**src/rtl/abc_def_seq_arb_pkg.sv**
```systemverilog
// Shared types and widths for the abc/def sequencing arbiter.
package abc_def_seq_pkg;

  typedef enum logic [2:0] {
    S_IDLE      = 3'd0,
    S_ABC_ISSUE = 3'd1,
    S_ABC_WAIT  = 3'd2,
    S_DEF_ISSUE = 3'd3,
    S_DEF_WAIT  = 3'd4,
    S_RESP      = 3'd5
  } state_e;

  localparam int B_W         = 3;
  localparam int E3_W        = 4;
  localparam int A_W         = 2;
  localparam int D_W         = 2;
  localparam int TIMEOUT_DEF = 15;

  // Wait counter width: at least 4 bits, wider only if the timeout needs it.
  function automatic int cnt_w(input int t);
    return (t >= 16) ? $clog2(t + 1) : 4;
  endfunction

endpackage

```
**src/rtl/abc_def_seq_arb_if.sv**
```systemverilog
// Bus bundle between requesters, the sequencer and the abc/def pair.
// master = the sequencer, slave = the surrounding environment.
interface abc_def_seq_arb_if #(parameter int NREQ = 2);
  import abc_def_seq_pkg::*;

  logic [NREQ-1:0]      req_valid;
  logic [NREQ-1:0]      req_ready;
  logic [B_W*NREQ-1:0]  req_b;
  logic [E3_W*NREQ-1:0] req_e3;
  logic [NREQ-1:0]      rsp_valid;
  logic                 rsp_f;
  logic                 rsp_err;
  logic                 abc_start;
  logic [A_W-1:0]       signal_a;
  logic [B_W-1:0]       signal_b;
  logic                 abc_done;
  logic                 signal_c;
  logic                 def_start;
  logic [D_W-1:0]       signal_d;
  logic [E3_W-1:0]      signal_e3;
  logic                 def_done;
  logic                 signal_f;

  modport master (
    input  req_valid, req_b, req_e3, abc_done, signal_c, def_done, signal_f,
    output req_ready, rsp_valid, rsp_f, rsp_err, abc_start, signal_a, signal_b,
           def_start, signal_d, signal_e3
  );

  modport slave (
    output req_valid, req_b, req_e3, abc_done, signal_c, def_done, signal_f,
    input  req_ready, rsp_valid, rsp_f, rsp_err, abc_start, signal_a, signal_b,
           def_start, signal_d, signal_e3
  );

endinterface

```
**src/rtl/abc_def_seq_arb_rr_arb.sv**
```systemverilog
// Round-robin grant: one-hot grant of the first request at/after the
// pointer; pointer moves past the granted requester when i_adv is high.
module abc_def_seq_arb_rr_arb #(
  parameter int NREQ = 2
) (
  input  logic            clk,
  input  logic            reset,
  input  logic [NREQ-1:0] i_req,
  input  logic            i_adv,
  output logic [NREQ-1:0] o_gnt
);
  localparam int PW = $clog2(NREQ);

  logic [PW-1:0]     r_ptr;
  logic [PW-1:0]     w_idx;
  logic [2*NREQ-1:0] w_dbl;
  logic [2*NREQ-1:0] w_back;
  logic [NREQ-1:0]   w_rot;
  logic [NREQ-1:0]   w_rot_gnt;

  // Rotate so the pointer position is bit 0, isolate the lowest set bit,
  // then rotate the one-hot back into requester order.
  assign w_dbl     = {i_req, i_req} >> r_ptr;
  assign w_rot     = w_dbl[NREQ-1:0];
  assign w_rot_gnt = w_rot & (~w_rot + NREQ'(1));
  assign w_back    = {w_rot_gnt, w_rot_gnt} << r_ptr;
  assign o_gnt     = w_back[2*NREQ-1:NREQ];

  // Encode the granted index for the pointer update.
  always_comb begin
    w_idx = '0;
    for (int i = 0; i < NREQ; i++) begin
      if (o_gnt[i]) w_idx = PW'(i);
    end
  end

  // Pointer advances to the requester after the one just granted.
  always_ff @(posedge clk) begin
    if (reset) begin
      r_ptr <= '0;
    end else if (i_adv) begin
      r_ptr <= (w_idx == PW'(NREQ - 1)) ? '0 : w_idx + 1'b1;
    end
  end

endmodule

```
**src/rtl/abc_def_seq_arb.sv**
```systemverilog
// Round-robin sequencer sharing one abc->def chain between NREQ requesters.
// One job in flight: grant, start abc, capture c, start def, capture f,
// return f to the owner.
// Optional: ABC_DEF_SEQ_TIMEOUT_EN adds a per-WAIT timeout that ends the
// job with rsp_err=1 and rsp_f=0.
module abc_def_seq_arb
  import abc_def_seq_pkg::*;
#(
  parameter int NREQ           = 2,
  parameter int TIMEOUT_CYCLES = TIMEOUT_DEF
) (
  input logic               clk,
  input logic               reset,
  abc_def_seq_arb_if.master bus
);

  state_e            r_state, w_next;
  logic [NREQ-1:0]   r_owner;
  logic [B_W-1:0]    r_b;
  logic [E3_W-1:0]   r_e3;
  logic              r_c;
  logic              r_f;
  logic              r_f_last;
  logic [NREQ-1:0]   w_gnt;
  logic              w_adv;
  logic              w_done;
  logic              w_expire;
  logic              w_err;
  logic [B_W-1:0]    w_b_sel;
  logic [E3_W-1:0]   w_e3_sel;

  abc_def_seq_arb_rr_arb #(.NREQ(NREQ)) u_rr_arb (
    .clk   (clk),
    .reset (reset),
    .i_req (bus.req_valid),
    .i_adv (w_adv),
    .o_gnt (w_gnt)
  );

  assign w_adv  = (r_state == S_IDLE) && (|w_gnt);
  assign w_done = ((r_state == S_ABC_WAIT) && bus.abc_done) ||
                  ((r_state == S_DEF_WAIT) && bus.def_done);

`ifdef ABC_DEF_SEQ_TIMEOUT_EN
  localparam int CW = cnt_w(TIMEOUT_CYCLES);
  logic [CW-1:0] r_cnt;
  logic          r_err;

  assign w_expire = (r_cnt == CW'(TIMEOUT_CYCLES - 1));
  assign w_err    = r_err;

  // Wait counter restarts in each ISSUE state; expiry without done flags an error.
  always_ff @(posedge clk) begin
    if (reset) begin
      r_cnt <= '0;
      r_err <= 1'b0;
    end else begin
      if (r_state == S_ABC_ISSUE || r_state == S_DEF_ISSUE)
        r_cnt <= '0;
      else if (r_state == S_ABC_WAIT || r_state == S_DEF_WAIT)
        r_cnt <= r_cnt + 1'b1;
      if (w_adv)
        r_err <= 1'b0;
      else if ((r_state == S_ABC_WAIT || r_state == S_DEF_WAIT) && w_expire && !w_done)
        r_err <= 1'b1;
    end
  end
`else
  assign w_expire = 1'b0;
  assign w_err    = 1'b0;
`endif

  // Select the granted requester's operands.
  always_comb begin
    w_b_sel  = '0;
    w_e3_sel = '0;
    for (int i = 0; i < NREQ; i++) begin
      w_b_sel  = w_b_sel  | (bus.req_b[B_W*i +: B_W]   & {B_W{w_gnt[i]}});
      w_e3_sel = w_e3_sel | (bus.req_e3[E3_W*i +: E3_W] & {E3_W{w_gnt[i]}});
    end
  end

  // Job sequence; a done arriving with expiry counts as normal completion.
  always_comb begin
    w_next = r_state;
    case (r_state)
      S_IDLE:      if (w_adv) w_next = S_ABC_ISSUE;
      S_ABC_ISSUE: w_next = S_ABC_WAIT;
      S_ABC_WAIT:  if (bus.abc_done) w_next = S_DEF_ISSUE;
                   else if (w_expire) w_next = S_RESP;
      S_DEF_ISSUE: w_next = S_DEF_WAIT;
      S_DEF_WAIT:  if (bus.def_done || w_expire) w_next = S_RESP;
      S_RESP:      w_next = S_IDLE;
      default:     w_next = S_IDLE;
    endcase
  end

  // State register.
  always_ff @(posedge clk) begin
    if (reset) r_state <= S_IDLE;
    else       r_state <= w_next;
  end

  // Job context: owner/operands at grant, c and f at their done strobes,
  // f_last only from jobs that completed without error.
  always_ff @(posedge clk) begin
    if (reset) begin
      r_owner  <= '0;
      r_b      <= '0;
      r_e3     <= '0;
      r_c      <= 1'b0;
      r_f      <= 1'b0;
      r_f_last <= 1'b0;
    end else begin
      if (w_adv) begin
        r_owner <= w_gnt;
        r_b     <= w_b_sel;
        r_e3    <= w_e3_sel;
        r_f     <= 1'b0;
      end
      if (r_state == S_ABC_WAIT && bus.abc_done) r_c <= bus.signal_c;
      if (r_state == S_DEF_WAIT && bus.def_done) r_f <= bus.signal_f;
      if (r_state == S_RESP && !w_err)           r_f_last <= r_f;
    end
  end

  assign bus.req_ready = (r_state == S_IDLE) ? w_gnt : '0;
  assign bus.abc_start = (r_state == S_ABC_ISSUE);
  assign bus.def_start = (r_state == S_DEF_ISSUE);
  assign bus.signal_a  = {1'b0, r_f_last};
  assign bus.signal_b  = r_b;
  assign bus.signal_e3 = r_e3;
  assign bus.signal_d  = (r_state == S_DEF_ISSUE || r_state == S_DEF_WAIT) ? {1'b1, r_c} : '0;
  assign bus.rsp_valid = (r_state == S_RESP) ? r_owner : '0;
  assign bus.rsp_f     = (r_state == S_RESP) && r_f;
  assign bus.rsp_err   = (r_state == S_RESP) && w_err;

endmodule

```
**src/flat_wrapper.sv**
```systemverilog
// flat-port wrapper written by rule: the top's interface ports become plain ports
module abc_def_seq_arb_flat import abc_def_seq_pkg::*;
#(
  parameter int NREQ           = 2,
  parameter int TIMEOUT_CYCLES = TIMEOUT_DEF
)
  (clk, reset, bus_req_valid, bus_req_b, bus_req_e3, bus_abc_done, bus_signal_c, bus_def_done, bus_signal_f, bus_req_ready, bus_rsp_valid, bus_rsp_f, bus_rsp_err, bus_abc_start, bus_signal_a, bus_signal_b, bus_def_start, bus_signal_d, bus_signal_e3);
  abc_def_seq_arb_if #(.NREQ(NREQ)) bus_i ();
  input logic clk;
  input logic reset;
  input wire logic [$bits(bus_i.req_valid)-1:0] bus_req_valid;
  input wire logic [$bits(bus_i.req_b)-1:0] bus_req_b;
  input wire logic [$bits(bus_i.req_e3)-1:0] bus_req_e3;
  input wire logic [$bits(bus_i.abc_done)-1:0] bus_abc_done;
  input wire logic [$bits(bus_i.signal_c)-1:0] bus_signal_c;
  input wire logic [$bits(bus_i.def_done)-1:0] bus_def_done;
  input wire logic [$bits(bus_i.signal_f)-1:0] bus_signal_f;
  output wire logic [$bits(bus_i.req_ready)-1:0] bus_req_ready;
  output wire logic [$bits(bus_i.rsp_valid)-1:0] bus_rsp_valid;
  output wire logic [$bits(bus_i.rsp_f)-1:0] bus_rsp_f;
  output wire logic [$bits(bus_i.rsp_err)-1:0] bus_rsp_err;
  output wire logic [$bits(bus_i.abc_start)-1:0] bus_abc_start;
  output wire logic [$bits(bus_i.signal_a)-1:0] bus_signal_a;
  output wire logic [$bits(bus_i.signal_b)-1:0] bus_signal_b;
  output wire logic [$bits(bus_i.def_start)-1:0] bus_def_start;
  output wire logic [$bits(bus_i.signal_d)-1:0] bus_signal_d;
  output wire logic [$bits(bus_i.signal_e3)-1:0] bus_signal_e3;
  assign bus_i.req_valid = bus_req_valid;
  assign bus_i.req_b = bus_req_b;
  assign bus_i.req_e3 = bus_req_e3;
  assign bus_i.abc_done = bus_abc_done;
  assign bus_i.signal_c = bus_signal_c;
  assign bus_i.def_done = bus_def_done;
  assign bus_i.signal_f = bus_signal_f;
  assign bus_req_ready = bus_i.req_ready;
  assign bus_rsp_valid = bus_i.rsp_valid;
  assign bus_rsp_f = bus_i.rsp_f;
  assign bus_rsp_err = bus_i.rsp_err;
  assign bus_abc_start = bus_i.abc_start;
  assign bus_signal_a = bus_i.signal_a;
  assign bus_signal_b = bus_i.signal_b;
  assign bus_def_start = bus_i.def_start;
  assign bus_signal_d = bus_i.signal_d;
  assign bus_signal_e3 = bus_i.signal_e3;
  abc_def_seq_arb #(.NREQ(NREQ), .TIMEOUT_CYCLES(TIMEOUT_CYCLES)) u_core (.clk(clk), .reset(reset), .bus(bus_i));
endmodule
```
**config.mk**
```make
export PLATFORM = ihp-sg13g2
export DESIGN_NAME = abc_def_seq_arb_flat
export DESIGN_NICKNAME = d
export VERILOG_FILES = /design/src/rtl/abc_def_seq_arb_pkg.sv /design/src/rtl/abc_def_seq_arb_if.sv /design/src/rtl/abc_def_seq_arb_rr_arb.sv /design/src/rtl/abc_def_seq_arb.sv /design/src/flat_wrapper.sv
export SDC_FILE = /design/constraint.sdc
export NUM_CORES = 1
export LEC_CHECK = 0
export BUFFER_PORTS_ARGS = -buffer_cell sg13g2_buf_2
export CAP_MARGIN = 30
export CORE_AREA = 18 18 83 86
export DETAILED_ROUTE_END_ITERATION = 16
export DIE_AREA = 0 0 101 104
export HOLD_SLACK_MARGIN = 0.05
export PLACE_DENSITY = 0.84
export SLEW_MARGIN = 40
export SYNTH_ARGS = -nofsm -noshare
export SYNTH_HDL_FRONTEND = slang
export SYNTH_SLANG_ARGS = --single-unit
```
**constraint.sdc**
```tcl
create_clock -name clk -period 0.9 [get_ports clk]
set_input_delay 0.135 -clock clk [delete_from_list [all_inputs] [get_ports clk]]
set_output_delay 0.135 -clock clk [all_outputs]
set_load 0.1 [all_outputs]
```
==> impl_metrics.py, run 1 <==
metrics = {
    "critical_path": {
        "worstSetupStartpointType": "flip-flop",
        "path_max_fanout": 5,
        "path_class": "reg2out",
        "end_kind": "output pin",
        "cp.arrival_ns": 0.93,
        "cp.required_ns": 0.76,
    },
    "routing": {
        "wl_um": 4780,
        "drc": 0,
        "viasPerCell": 5.48,
        "num_vias": 1134,
        "first_iter_violations": 94,
        "final_antenna_net_count": 0,
        "dr.pass1.iters": 4,
        "wl_per_cell_um": 23.1,
    },
    "final_layout": {
        "antennaDiodeCount": 0,
        "layout-drive-gt1-share_pct": 35.7,
        "final_nets": 231,
        "fin_util_pct": 68.7,
        "area_growth_pct": 58.5,
    },
    "logic_synthesis": {
        "synth_top_area_share_pct": 43.7,
        "netlist_area_mm2": 0.00179,
        "synth.largest_area_cell": "dfrbpq_1",
        "synth_cell_types": 24,
        "syn_area_per_cell_um2": 14.6,
        "ys_seq_area_share_pct": 43.7,
        "synth.area.top_cells": "dfrbpq_1 44%, o21ai_1 9.6%, and2_1 9.1%",
        "yosysWarningCount": 1,
        "synth_cells": 123,
        "ys_seq_elements": 16,
    },
    "timing": {
        "setup_viol": 18,
        "layout_min_cycle_time_ns": 1.06,
        "drv_fanout": 0,
        "hold_violations": 0,
        "fin_crit_sh_pct": 118,
        "finalMaxSlewViolations": 0,
        "setup_slack_ns": -0.162,
        "worstMarginPinSlew_ns": 0.219,
        "slew_headroom_pct": 91.2,
        "fmax_mhz": 942,
        "rsz0062_at_grt": "true",
        "fin_skew_ns": 0.0125,
    },
    "clocking": {
        "clock-root-buffer": "buf_2",
        "cts_htree_levels": 2,
        "cts_sinks": 16,
        "clkLatencyLatePin_ns": 0.19,
        "clockBufferDepth": 2,
        "cts_tree": "built",
        "numCtsBuffers": 5,
        "path_clk_slew_ns": 0.05,
    },
    "global_routing": {
        "antenna_found_initial": 0,
        "grt_usage_pct": 6.37,
        "grt_max_degree": 9,
        "first_global_vias": 1139,
        "grt_pass1_wl_um": 7270,
        "gr-total-overflow": 0,
    },
    "floorplanning": {
        "start_util_pct": 43.4,
        "io_pins": 41,
        "fp.dieH_um": 104,
        "num_rows": 17,
        "coreArea_mm2": 0.00413,
        "die_w_um": 101,
        "taps": 0,
        "dieArea_mm2": 0.0105,
    },
    "hold_path": {
        "hold_class": "in2reg",
    },
    "power_and_ir_drop": {
        "p_leak_nw": 103,
        "peakVddDrop_uv": 17600,
        "power_density_mw_per_mm2": 1110,
    },
    "outcome": {
        "violations": "negative setup slack",
        "outcome": "finished, violations left",
    },
    "place": {
        "detailed_place_hpwl_um": 3510,
        "portBuffers": 38,
        "gp_congestion": 0.559,
        "dp_worst_setup_slack_ns": -0.00635,
    },
    "job": {
        "max_cap_violations": 0,
    },
}
[metrics by stage]
stage | std cells | power (mW) | hold slack, ns | TNS (ns) | cell area (um^2)
final | 207 | 3.16 | 0.110 | -2.10 | 2840
after global routing | 207 | 3.29 | 0.0919 | -3.31 | 2840
after CTS | 198 | 3.06 | 0.0955 | -1.19 | 2740
after detailed placement | 183 | 2.63 | 0.300 | -0.00886 | 2570
after global placement | 183 | 2.59 | 0.295 | 0 | 2570
after floorplan | 139 | 2.20 | 0.254 | -0.264 | 1930
[cells in the mapped netlist (all sizes together)]
cell and instances:
tielo 1, nor2b 10, o21ai 19, nor3 3, nand3b 2, a21oi 7
inv 6, a21o 2, xnor2 1, a22oi 8, and2 18, dfrbpq 16
and4 1, tiehi 1, nand4 1, nand2b 7, nand3 2, and3 1
or3 2, nor2 2, nand2 2, buf 11
[critical path, stage by stage (launching register included)]
cell and delay [ns]:
dfrbpq_2 0.21, buf_2 0.09, nand2b_2 0.06, buf_1 0.09, nor2_2 0.07, and2_2 0.13, buf_16 0.09
[timing repair]
item | in CTS | in global routing
setup buffers | 10 | 11
endpoints found under the hold margin | 0 | 0
pin swaps | 15 | 15
hold buffers | 0 | 0
setup endpoints to repair | 15 | 22
gates resized for setup | 13 | 13
[final cells by class]
cell class | instances | area, um^2
Clock buffer | 5 | 45.4
Fill cell | 216 | 1290
Inverter | 6 | 38.1
Multi-Input combinational cell | 88 | 889
Sequential cell | 16 | 789
Tie cell | 18 | 131
Timing Repair Buffer | 74 | 949
[path summary, 6_finish.rpt]
| path | start | endpoint | slack [ns] | depth (start not counted) |
|---|---|---|---|---|
| worst min-delay path | reset | u_core.r_owner[0]$_SDFFE_PP0P_ | 0.11 | 2 |
| worst max-delay path | u_core.r_state[2]$_SDFFE_PP0P_ | bus_rsp_valid[1] | -0.16 | 6 |
| worst max register to register | u_core.r_state[0]$_SDFFE_PP0P_ | u_core.bus.signal_e3[1]$_SDFFE_PP0P_ | -0.13 | 5 |
| worst min register to register | u_core.r_owner[0]$_SDFFE_PP0P_ | u_core.r_owner[0]$_SDFFE_PP0P_ | 0.31 | 2 |
[metal layers]
layer / vias to the layer above / wire length (um) / GRT usage, %
Metal1: 575 / - / -
Metal2: 518 / 2490 / 16.6
Metal3: 41 / 2050 / 9.36
Metal4: 0 / 244 / 0.709
Metal5: - / 0 / 0
[cells by family (layout without fill, tap and decap cells)]
group | Yosys count | after routing | share of synthesized area, %
XOR/XNOR | 1 | 1 | 0.810
other | 2 | 18 | 0.810
AO/OA/AOI/OAI | 36 | 36 | 19.4
flip-flops | 16 | 16 | 43.7
AND/OR/NAND/NOR | 51 | 51 | 26.8
buffers and inverters | 17 | 85 | 8.40
[report_power, final]
group | switching [mW] | internal, mW
registers | 0.0713 | 1.17
logic | 0.948 | 0.699
clock network | 0.157 | 0.110
total | 1.18 | 1.98
[registers in the layout, indices dropped and copies added, names as in the netlist]
name                   flops
u_core.r_c                 1
u_core.u_rr_arb.r_ptr      1
u_core.bus.signal_b        3
u_core.r_state             3
u_core.r_f                 1
u_core.r_owner             2
u_core.r_f_last            1
u_core.bus.signal_e3       4
[placed cells by master, fill, tap and decap left out, types with 2 or more instances in the layout]
| cell | instances |
|---|---|
| buf_8 | 2 |
| nand2_1 | 2 |
| dfrbpq_2 | 3 |
| nand2b_1 | 6 |
| inv_2 | 3 |
| buf_1 | 23 |
| nor3_2 | 2 |
| and2_2 | 3 |
| dfrbpq_1 | 13 |
| and2_1 | 15 |
| nand3_1 | 2 |
| tiehi | 16 |
| tielo | 2 |
| buf_2 | 46 |
| nand3b_1 | 2 |
| inv_1 | 3 |
| a21o_1 | 2 |
| buf_16 | 8 |
| nor2b_1 | 9 |
| a21oi_1 | 5 |
| a21oi_2 | 2 |
| o21ai_1 | 19 |
| a22oi_1 | 8 |
(Power assumes the default switching activity.)
==> inputs of run 2 (changes only) <==
--- a/config.mk
+++ b/config.mk
@@ -11,7 +11,8 @@
 export DETAILED_ROUTE_END_ITERATION = 16
 export DIE_AREA = 0 0 101 104
 export HOLD_SLACK_MARGIN = 0.05
-export PLACE_DENSITY = 0.84
+export PLACE_DENSITY = 0.75
+export RECOVER_POWER = 100
 export SLEW_MARGIN = 40
 export SYNTH_ARGS = -nofsm -noshare
 export SYNTH_HDL_FRONTEND = slang
==> impl_metrics.py, run 2 (same netlist as run 1, synthesis figures left out) <==
metrics = {
    "outcome": {
        "outcome": "finished, violations left",
        "violations": "negative setup slack",
    },
    "hold_path": {
        "hold_start": "reset",
        "hold_class": "in2reg",
    },
    "job": {
        "max_cap_violations": 0,
    },
    "power_and_ir_drop": {
        "power_density_mw_per_mm2": 1110,
        "peakVddDrop_uv": 6810,
        "p_int_mw": 1.96,
        "power_switching_share_pct": 37.2,
        "pwr-share-seq_pct": 40.1,
        "p_clk_share_pct": 8.6,
        "switchingPower_mw": 1.16,
        "pwr-share-comb_pct": 51.3,
        "p_leak_nw": 107,
        "power_mw": 3.11,
    },
    "clocking": {
        "cts_tree": "built",
        "path_clk_slew_ns": 0.06,
        "clock-root-buffer": "buf_2",
        "numCtsBuffers": 5,
        "clkLatencyLatePin_ns": 0.18,
        "cts_htree_levels": 2,
        "clockBufferDepth": 2,
        "cts_sinks": 16,
    },
    "timing": {
        "layout_min_cycle_time_ns": 1.06,
        "setup_slack_ns": -0.156,
        "fmax_mhz": 947,
        "drv_fanout": 0,
        "rsz0062_at_grt": "true",
        "hold_violations": 0,
        "slew_headroom_pct": 91.2,
        "fin_crit_sh_pct": 117,
        "fin_skew_ns": 0.00863,
        "setup_viol": 18,
        "worstMarginPinSlew_ns": 0.221,
        "holdWs_ns": 0.126,
        "finalMaxSlewViolations": 0,
    },
    "critical_path": {
        "worstSetupStartpointType": "flip-flop",
        "end_kind": "output pin",
        "rr_startpoint": "u_core.r_state[2]$_SDFFE_PP0P_",
        "crit_start": "u_core.r_state[1]$_SDFFE_PP0P_",
        "cp.arrival_ns": 0.92,
        "path_class": "reg2out",
        "path_max_fanout": 6,
        "cp.required_ns": 0.76,
    },
    "floorplanning": {
        "coreArea_mm2": 0.00413,
        "fp.dieH_um": 104,
        "num_rows": 17,
        "taps": 0,
        "dieArea_mm2": 0.0105,
        "die_w_um": 101,
        "io_pins": 41,
        "start_util_pct": 43.4,
    },
    "routing": {
        "wl_per_cell_um": 21.7,
        "drc": 0,
        "first_iter_violations": 75,
        "wl_um": 4430,
        "viasPerCell": 5.25,
        "num_vias": 1072,
        "wl_metal3_um": 1990,
        "dr_wl_metal4_um": 101,
        "dr.pass1.iters": 4,
        "final_antenna_net_count": 0,
        "wl_metal2_um": 2330,
    },
    "global_routing": {
        "grt_max_degree": 9,
        "gr-total-overflow": 0,
        "first_global_vias": 1067,
        "antenna_found_initial": 0,
        "grt_usage_pct": 5.95,
        "grt_pass1_wl_um": 6840,
    },
    "place": {
        "gp_congestion": 0.555,
        "portBuffers": 38,
        "detailed_place_hpwl_um": 3330,
    },
    "final_layout": {
        "final_cell_mix": "39 x buf_2, 27 x buf_1, 19 x o21ai_1, 16 x tiehi, 15 x and2_1",
        "final_common_cell": "buf_2",
        "regArea_um2": 789,
        "layout-drive-gt1-share_pct": 31.4,
        "multi_input_area_um2": 875,
        "nFillCells": 215,
        "fin_util_pct": 67.7,
        "final_nets": 228,
        "antennaDiodeCount": 0,
        "area_growth_pct": 56.1,
        "largest_reg_flops": 4,
    },
}
==> run 2: cell types whose count changed in the layout (fill, tap and decap cells not counted), moves of 2 or more <==
cell     delta
a21oi_1     +2
buf_1       +4
buf_2       -7
a21oi_2     -2
==> run 2: final timing paths <==
check | cells after the start | slack, ns | end
setup / recovery | 5 | -0.16 | bus_rsp_valid[1]
hold / removal | 2 | 0.13 | u_core.r_owner[0]$_SDFFE_PP0P_
setup reg to reg | 4 | -0.08 | u_core.bus.signal_b[2]$_SDFFE_PP0P_
hold reg to reg | 2 | 0.31 | u_core.r_f_last$_SDFFE_PP0P_
==> run 2: repair_timing <==
action | 4_1_cts | 5_1_grt
resized for setup | 11 | 6
endpoints found under the setup margin | 16 | 19
setup buffers | 7 | 9
hold buffers | 0 | 0
pin swaps | 14 | 11
==> run 2: routing by layer <==
metal   GRT usage (%)  vias to the layer above  part of all wire [%]
Metal1              -                      571                     -
Metal2           15.2                      478                    53
Metal3           9.49                       21                    45
Metal4              0                        2                   2.3
Metal5              0                        -                  0.16
==> run 2: critical path, stage by stage, from the launching register on <==
cell	delay, ns
dfrbpq_2	0.22
nand2b_2	0.12
buf_1	0.10
nor2_2	0.06
and2_2	0.13
buf_16	0.09
==> run 2: power groups by stage <==
stage / logic [mW] / clock network [mW] / registers (mW)
after floorplan: 0.760 / 0 / 1.44
after global placement: 1.37 / 0 / 1.25
after detailed placement: 1.38 / 0 / 1.25
after CTS: 1.46 / 0.275 / 1.25
after global routing: 1.69 / 0.301 / 1.26
final: 1.60 / 0.268 / 1.25
==> run 2: stage by stage <==
| stage | TNS [ns] | setup WS, ns | cell area (um^2) | std cells |
|---|---|---|---|---|
| 2_1_floorplan | -0.264 | -0.0794 | 1930 | 139 |
| 3_3_place_gp | 0 | 0.00622 | 2580 | 184 |
| 3_5_place_dp | -0.0111 | -0.00868 | 2580 | 184 |
| 4_1_cts | -0.876 | -0.128 | 2710 | 196 |
| 5_1_grt | -2.76 | -0.231 | 2800 | 204 |
| 6_report | -1.57 | -0.156 | 2800 | 204 |
==> run 2: cell type report <==
| type | count | share of cell area, % |
|---|---|---|
| timing repair buffer | 71 | 32.7 |
| multi-input combinational | 88 | 31.3 |
| sequential | 16 | 28.2 |
| tie | 18 | 4.67 |
| clock buffer | 5 | 1.62 |
| inverter | 6 | 1.56 |
==> inputs of run 3 (changes only) <==
--- a/config.mk
+++ b/config.mk
@@ -5,14 +5,15 @@
 export SDC_FILE = /design/constraint.sdc
 export NUM_CORES = 1
 export LEC_CHECK = 0
-export BUFFER_PORTS_ARGS = -buffer_cell sg13g2_buf_2
 export CAP_MARGIN = 30
-export CORE_AREA = 18 18 83 86
+export CORE_AREA = 18 18 81 84
 export DETAILED_ROUTE_END_ITERATION = 16
-export DIE_AREA = 0 0 101 104
+export DIE_AREA = 0 0 99 102
+export DONT_BUFFER_PORTS = 1
 export HOLD_SLACK_MARGIN = 0.05
-export PLACE_DENSITY = 0.75
+export PLACE_DENSITY = 0.66
 export RECOVER_POWER = 100
+export SETUP_SLACK_MARGIN = 0.05
 export SLEW_MARGIN = 40
 export SYNTH_ARGS = -nofsm -noshare
 export SYNTH_HDL_FRONTEND = slang
==> impl_metrics.py, run 3 (same netlist as run 1, synthesis figures left out) <==
metrics = {
    "outcome": {
        "outcome": "finished, violations left",
        "violations": "negative setup slack",
    },
    "clocking": {
        "cts_tree": "built",
        "clock-root-buffer": "buf_2",
        "cts_htree_levels": 2,
        "path_clk_slew_ns": 0.05,
        "numCtsBuffers": 5,
        "clockBufferDepth": 2,
        "clkLatencyLatePin_ns": 0.18,
        "cts_sinks": 16,
    },
    "floorplanning": {
        "start_util_pct": 44.7,
        "coreArea_mm2": 0.00401,
        "die_w_um": 99,
        "fp.dieH_um": 102,
        "io_pins": 41,
        "dieArea_mm2": 0.0101,
        "taps": 0,
        "num_rows": 17,
    },
    "critical_path": {
        "path_cells": "nand2b_1, o21ai_1, and2_2, buf_16",
        "cp_slowest_cell": "dfrbpq_2",
        "cp.required_ns": 0.76,
        "path_buf_inv": 1,
        "path_class": "reg2out",
        "worstSetupStartpointType": "flip-flop",
        "path_max_fanout": 7,
        "crit_path_max_incr_delay_ns": 0.22,
        "cp.arrival_ns": 0.94,
        "rr_startpoint": "u_core.r_state[0]$_SDFFE_PP0P_",
        "crit_family": "simple AND/OR/NAND/NOR gates",
        "end_kind": "output pin",
        "crit_start": "u_core.r_state[1]$_SDFFE_PP0P_",
    },
    "timing": {
        "drv_fanout": 0,
        "hold_violations": 0,
        "rsz0062_at_grt": "true",
        "worstMarginPinSlew_ns": 0.225,
        "fin_tns_setup_ns": -1.46,
        "finalMaxSlewViolations": 0,
        "fmax_mhz": 932,
        "layout_min_cycle_time_ns": 1.07,
        "fin_skew_ns": 0.00632,
        "holdWs_ns": 0.0713,
        "setup_slack_ns": -0.172,
        "slew_headroom_pct": 91.0,
        "fin_crit_sh_pct": 119,
        "setup_viol": 19,
    },
    "routing": {
        "routed.top_layer": "Metal4",
        "first_iter_violations": 65,
        "wl_metal2_um": 2470,
        "drc": 0,
        "dr.pass1.iters": 4,
        "viasPerCell": 5.46,
        "wl_per_cell_um": 23.9,
        "dr_wl_metal4_um": 157,
        "final_antenna_net_count": 0,
        "wl_um": 4380,
        "num_vias": 999,
        "wl_metal3_um": 1750,
    },
    "place": {
        "gp_congestion": 0.512,
        "portBuffers": 0,
        "detailed_place_hpwl_um": 3140,
    },
    "power_and_ir_drop": {
        "power_density_mw_per_mm2": 1170,
        "p_int_mw": 1.91,
        "p_clk_share_pct": 8.8,
        "p_leak_nw": 111,
        "pwr-share-comb_pct": 50.1,
        "switchingPower_mw": 1.14,
        "power_switching_share_pct": 37.4,
        "peakVddDrop_uv": 9680,
        "pwr-share-seq_pct": 41.1,
    },
    "final_layout": {
        "largest_reg_flops": 4,
        "area_growth_pct": 46.1,
        "layout-drive-gt1-share_pct": 27.3,
        "final_cell_mix": "21 x buf_2, 21 x buf_1, 19 x o21ai_1, 16 x tiehi, 15 x and2_1",
        "final_nets": 207,
        "fin_util_pct": 65.3,
        "antennaDiodeCount": 0,
    },
    "global_routing": {
        "antenna_found_initial": 0,
        "grt_max_degree": 13,
        "first_global_vias": 1055,
        "gr-total-overflow": 0,
        "grt_pass1_wl_um": 7010,
        "grt_usage_pct": 6.40,
    },
    "hold_path": {
        "hold_class": "in2reg",
        "hold_start": "bus_signal_c",
    },
    "job": {
        "max_cap_violations": 0,
    },
}
==> run 3: routing by layer <==
| metal | global-route usage (%) | vias up |
|---|---|---|
| Metal5 | 0 | - |
| Metal4 | 0.188 | 0 |
| Metal3 | 9.22 | 25 |
| Metal2 | 17.0 | 445 |
| Metal1 | - | 529 |
==> run 3: final timing paths <==
kind | end | slack, ns | depth (start not counted)
hold / removal | u_core.r_c$_SDFFE_PP0P_ | 0.07 | 2
hold reg to reg | u_core.r_f_last$_SDFFE_PP0P_ | 0.31 | 2
setup reg to reg | u_core.bus.signal_b[0]$_SDFFE_PP0P_ | -0.05 | 4
setup / recovery | bus_signal_d[0] | -0.17 | 4
==> run 3: layout make-up <==
class	count	area [um^2]
Clock buffer	5	45.4
Inverter	6	58.1
Timing Repair Buffer	50	719
Multi-Input combinational cell	88	876
Fill cell	202	1390
Sequential cell	16	789
Tie cell	18	131
==> run 3: what timing repair did <==
item                                   CTS  global route
hold buffers                             1             0
pin swaps                               16             7
endpoints found under the hold margin    5             0
gates resized for setup                 18             5
setup buffers                           13             5
setup endpoints to repair               20            23
==> run 3: power by group through the flow <==
stage	Combinational (mW)	Clock, mW	Sequential [mW]
floorplan	0.771	0	1.44
global placement	1.29	0	1.25
detailed placement	1.30	0	1.26
CTS	1.49	0.277	1.25
global route	1.62	0.306	1.27
finish	1.53	0.269	1.26
==> run 3: metrics by stage <==
stage               setup slack (ns)  instance area (um^2)  instances  total power, mW
floorplan                    -0.0793                  1950        139             2.21
global placement             -0.0172                  2360        161             2.54
detailed placement           -0.0198                  2360        161             2.56
CTS                           -0.134                  2590        180             3.02
global route                  -0.228                  2620        183             3.19
finish                        -0.172                  2620        183             3.06
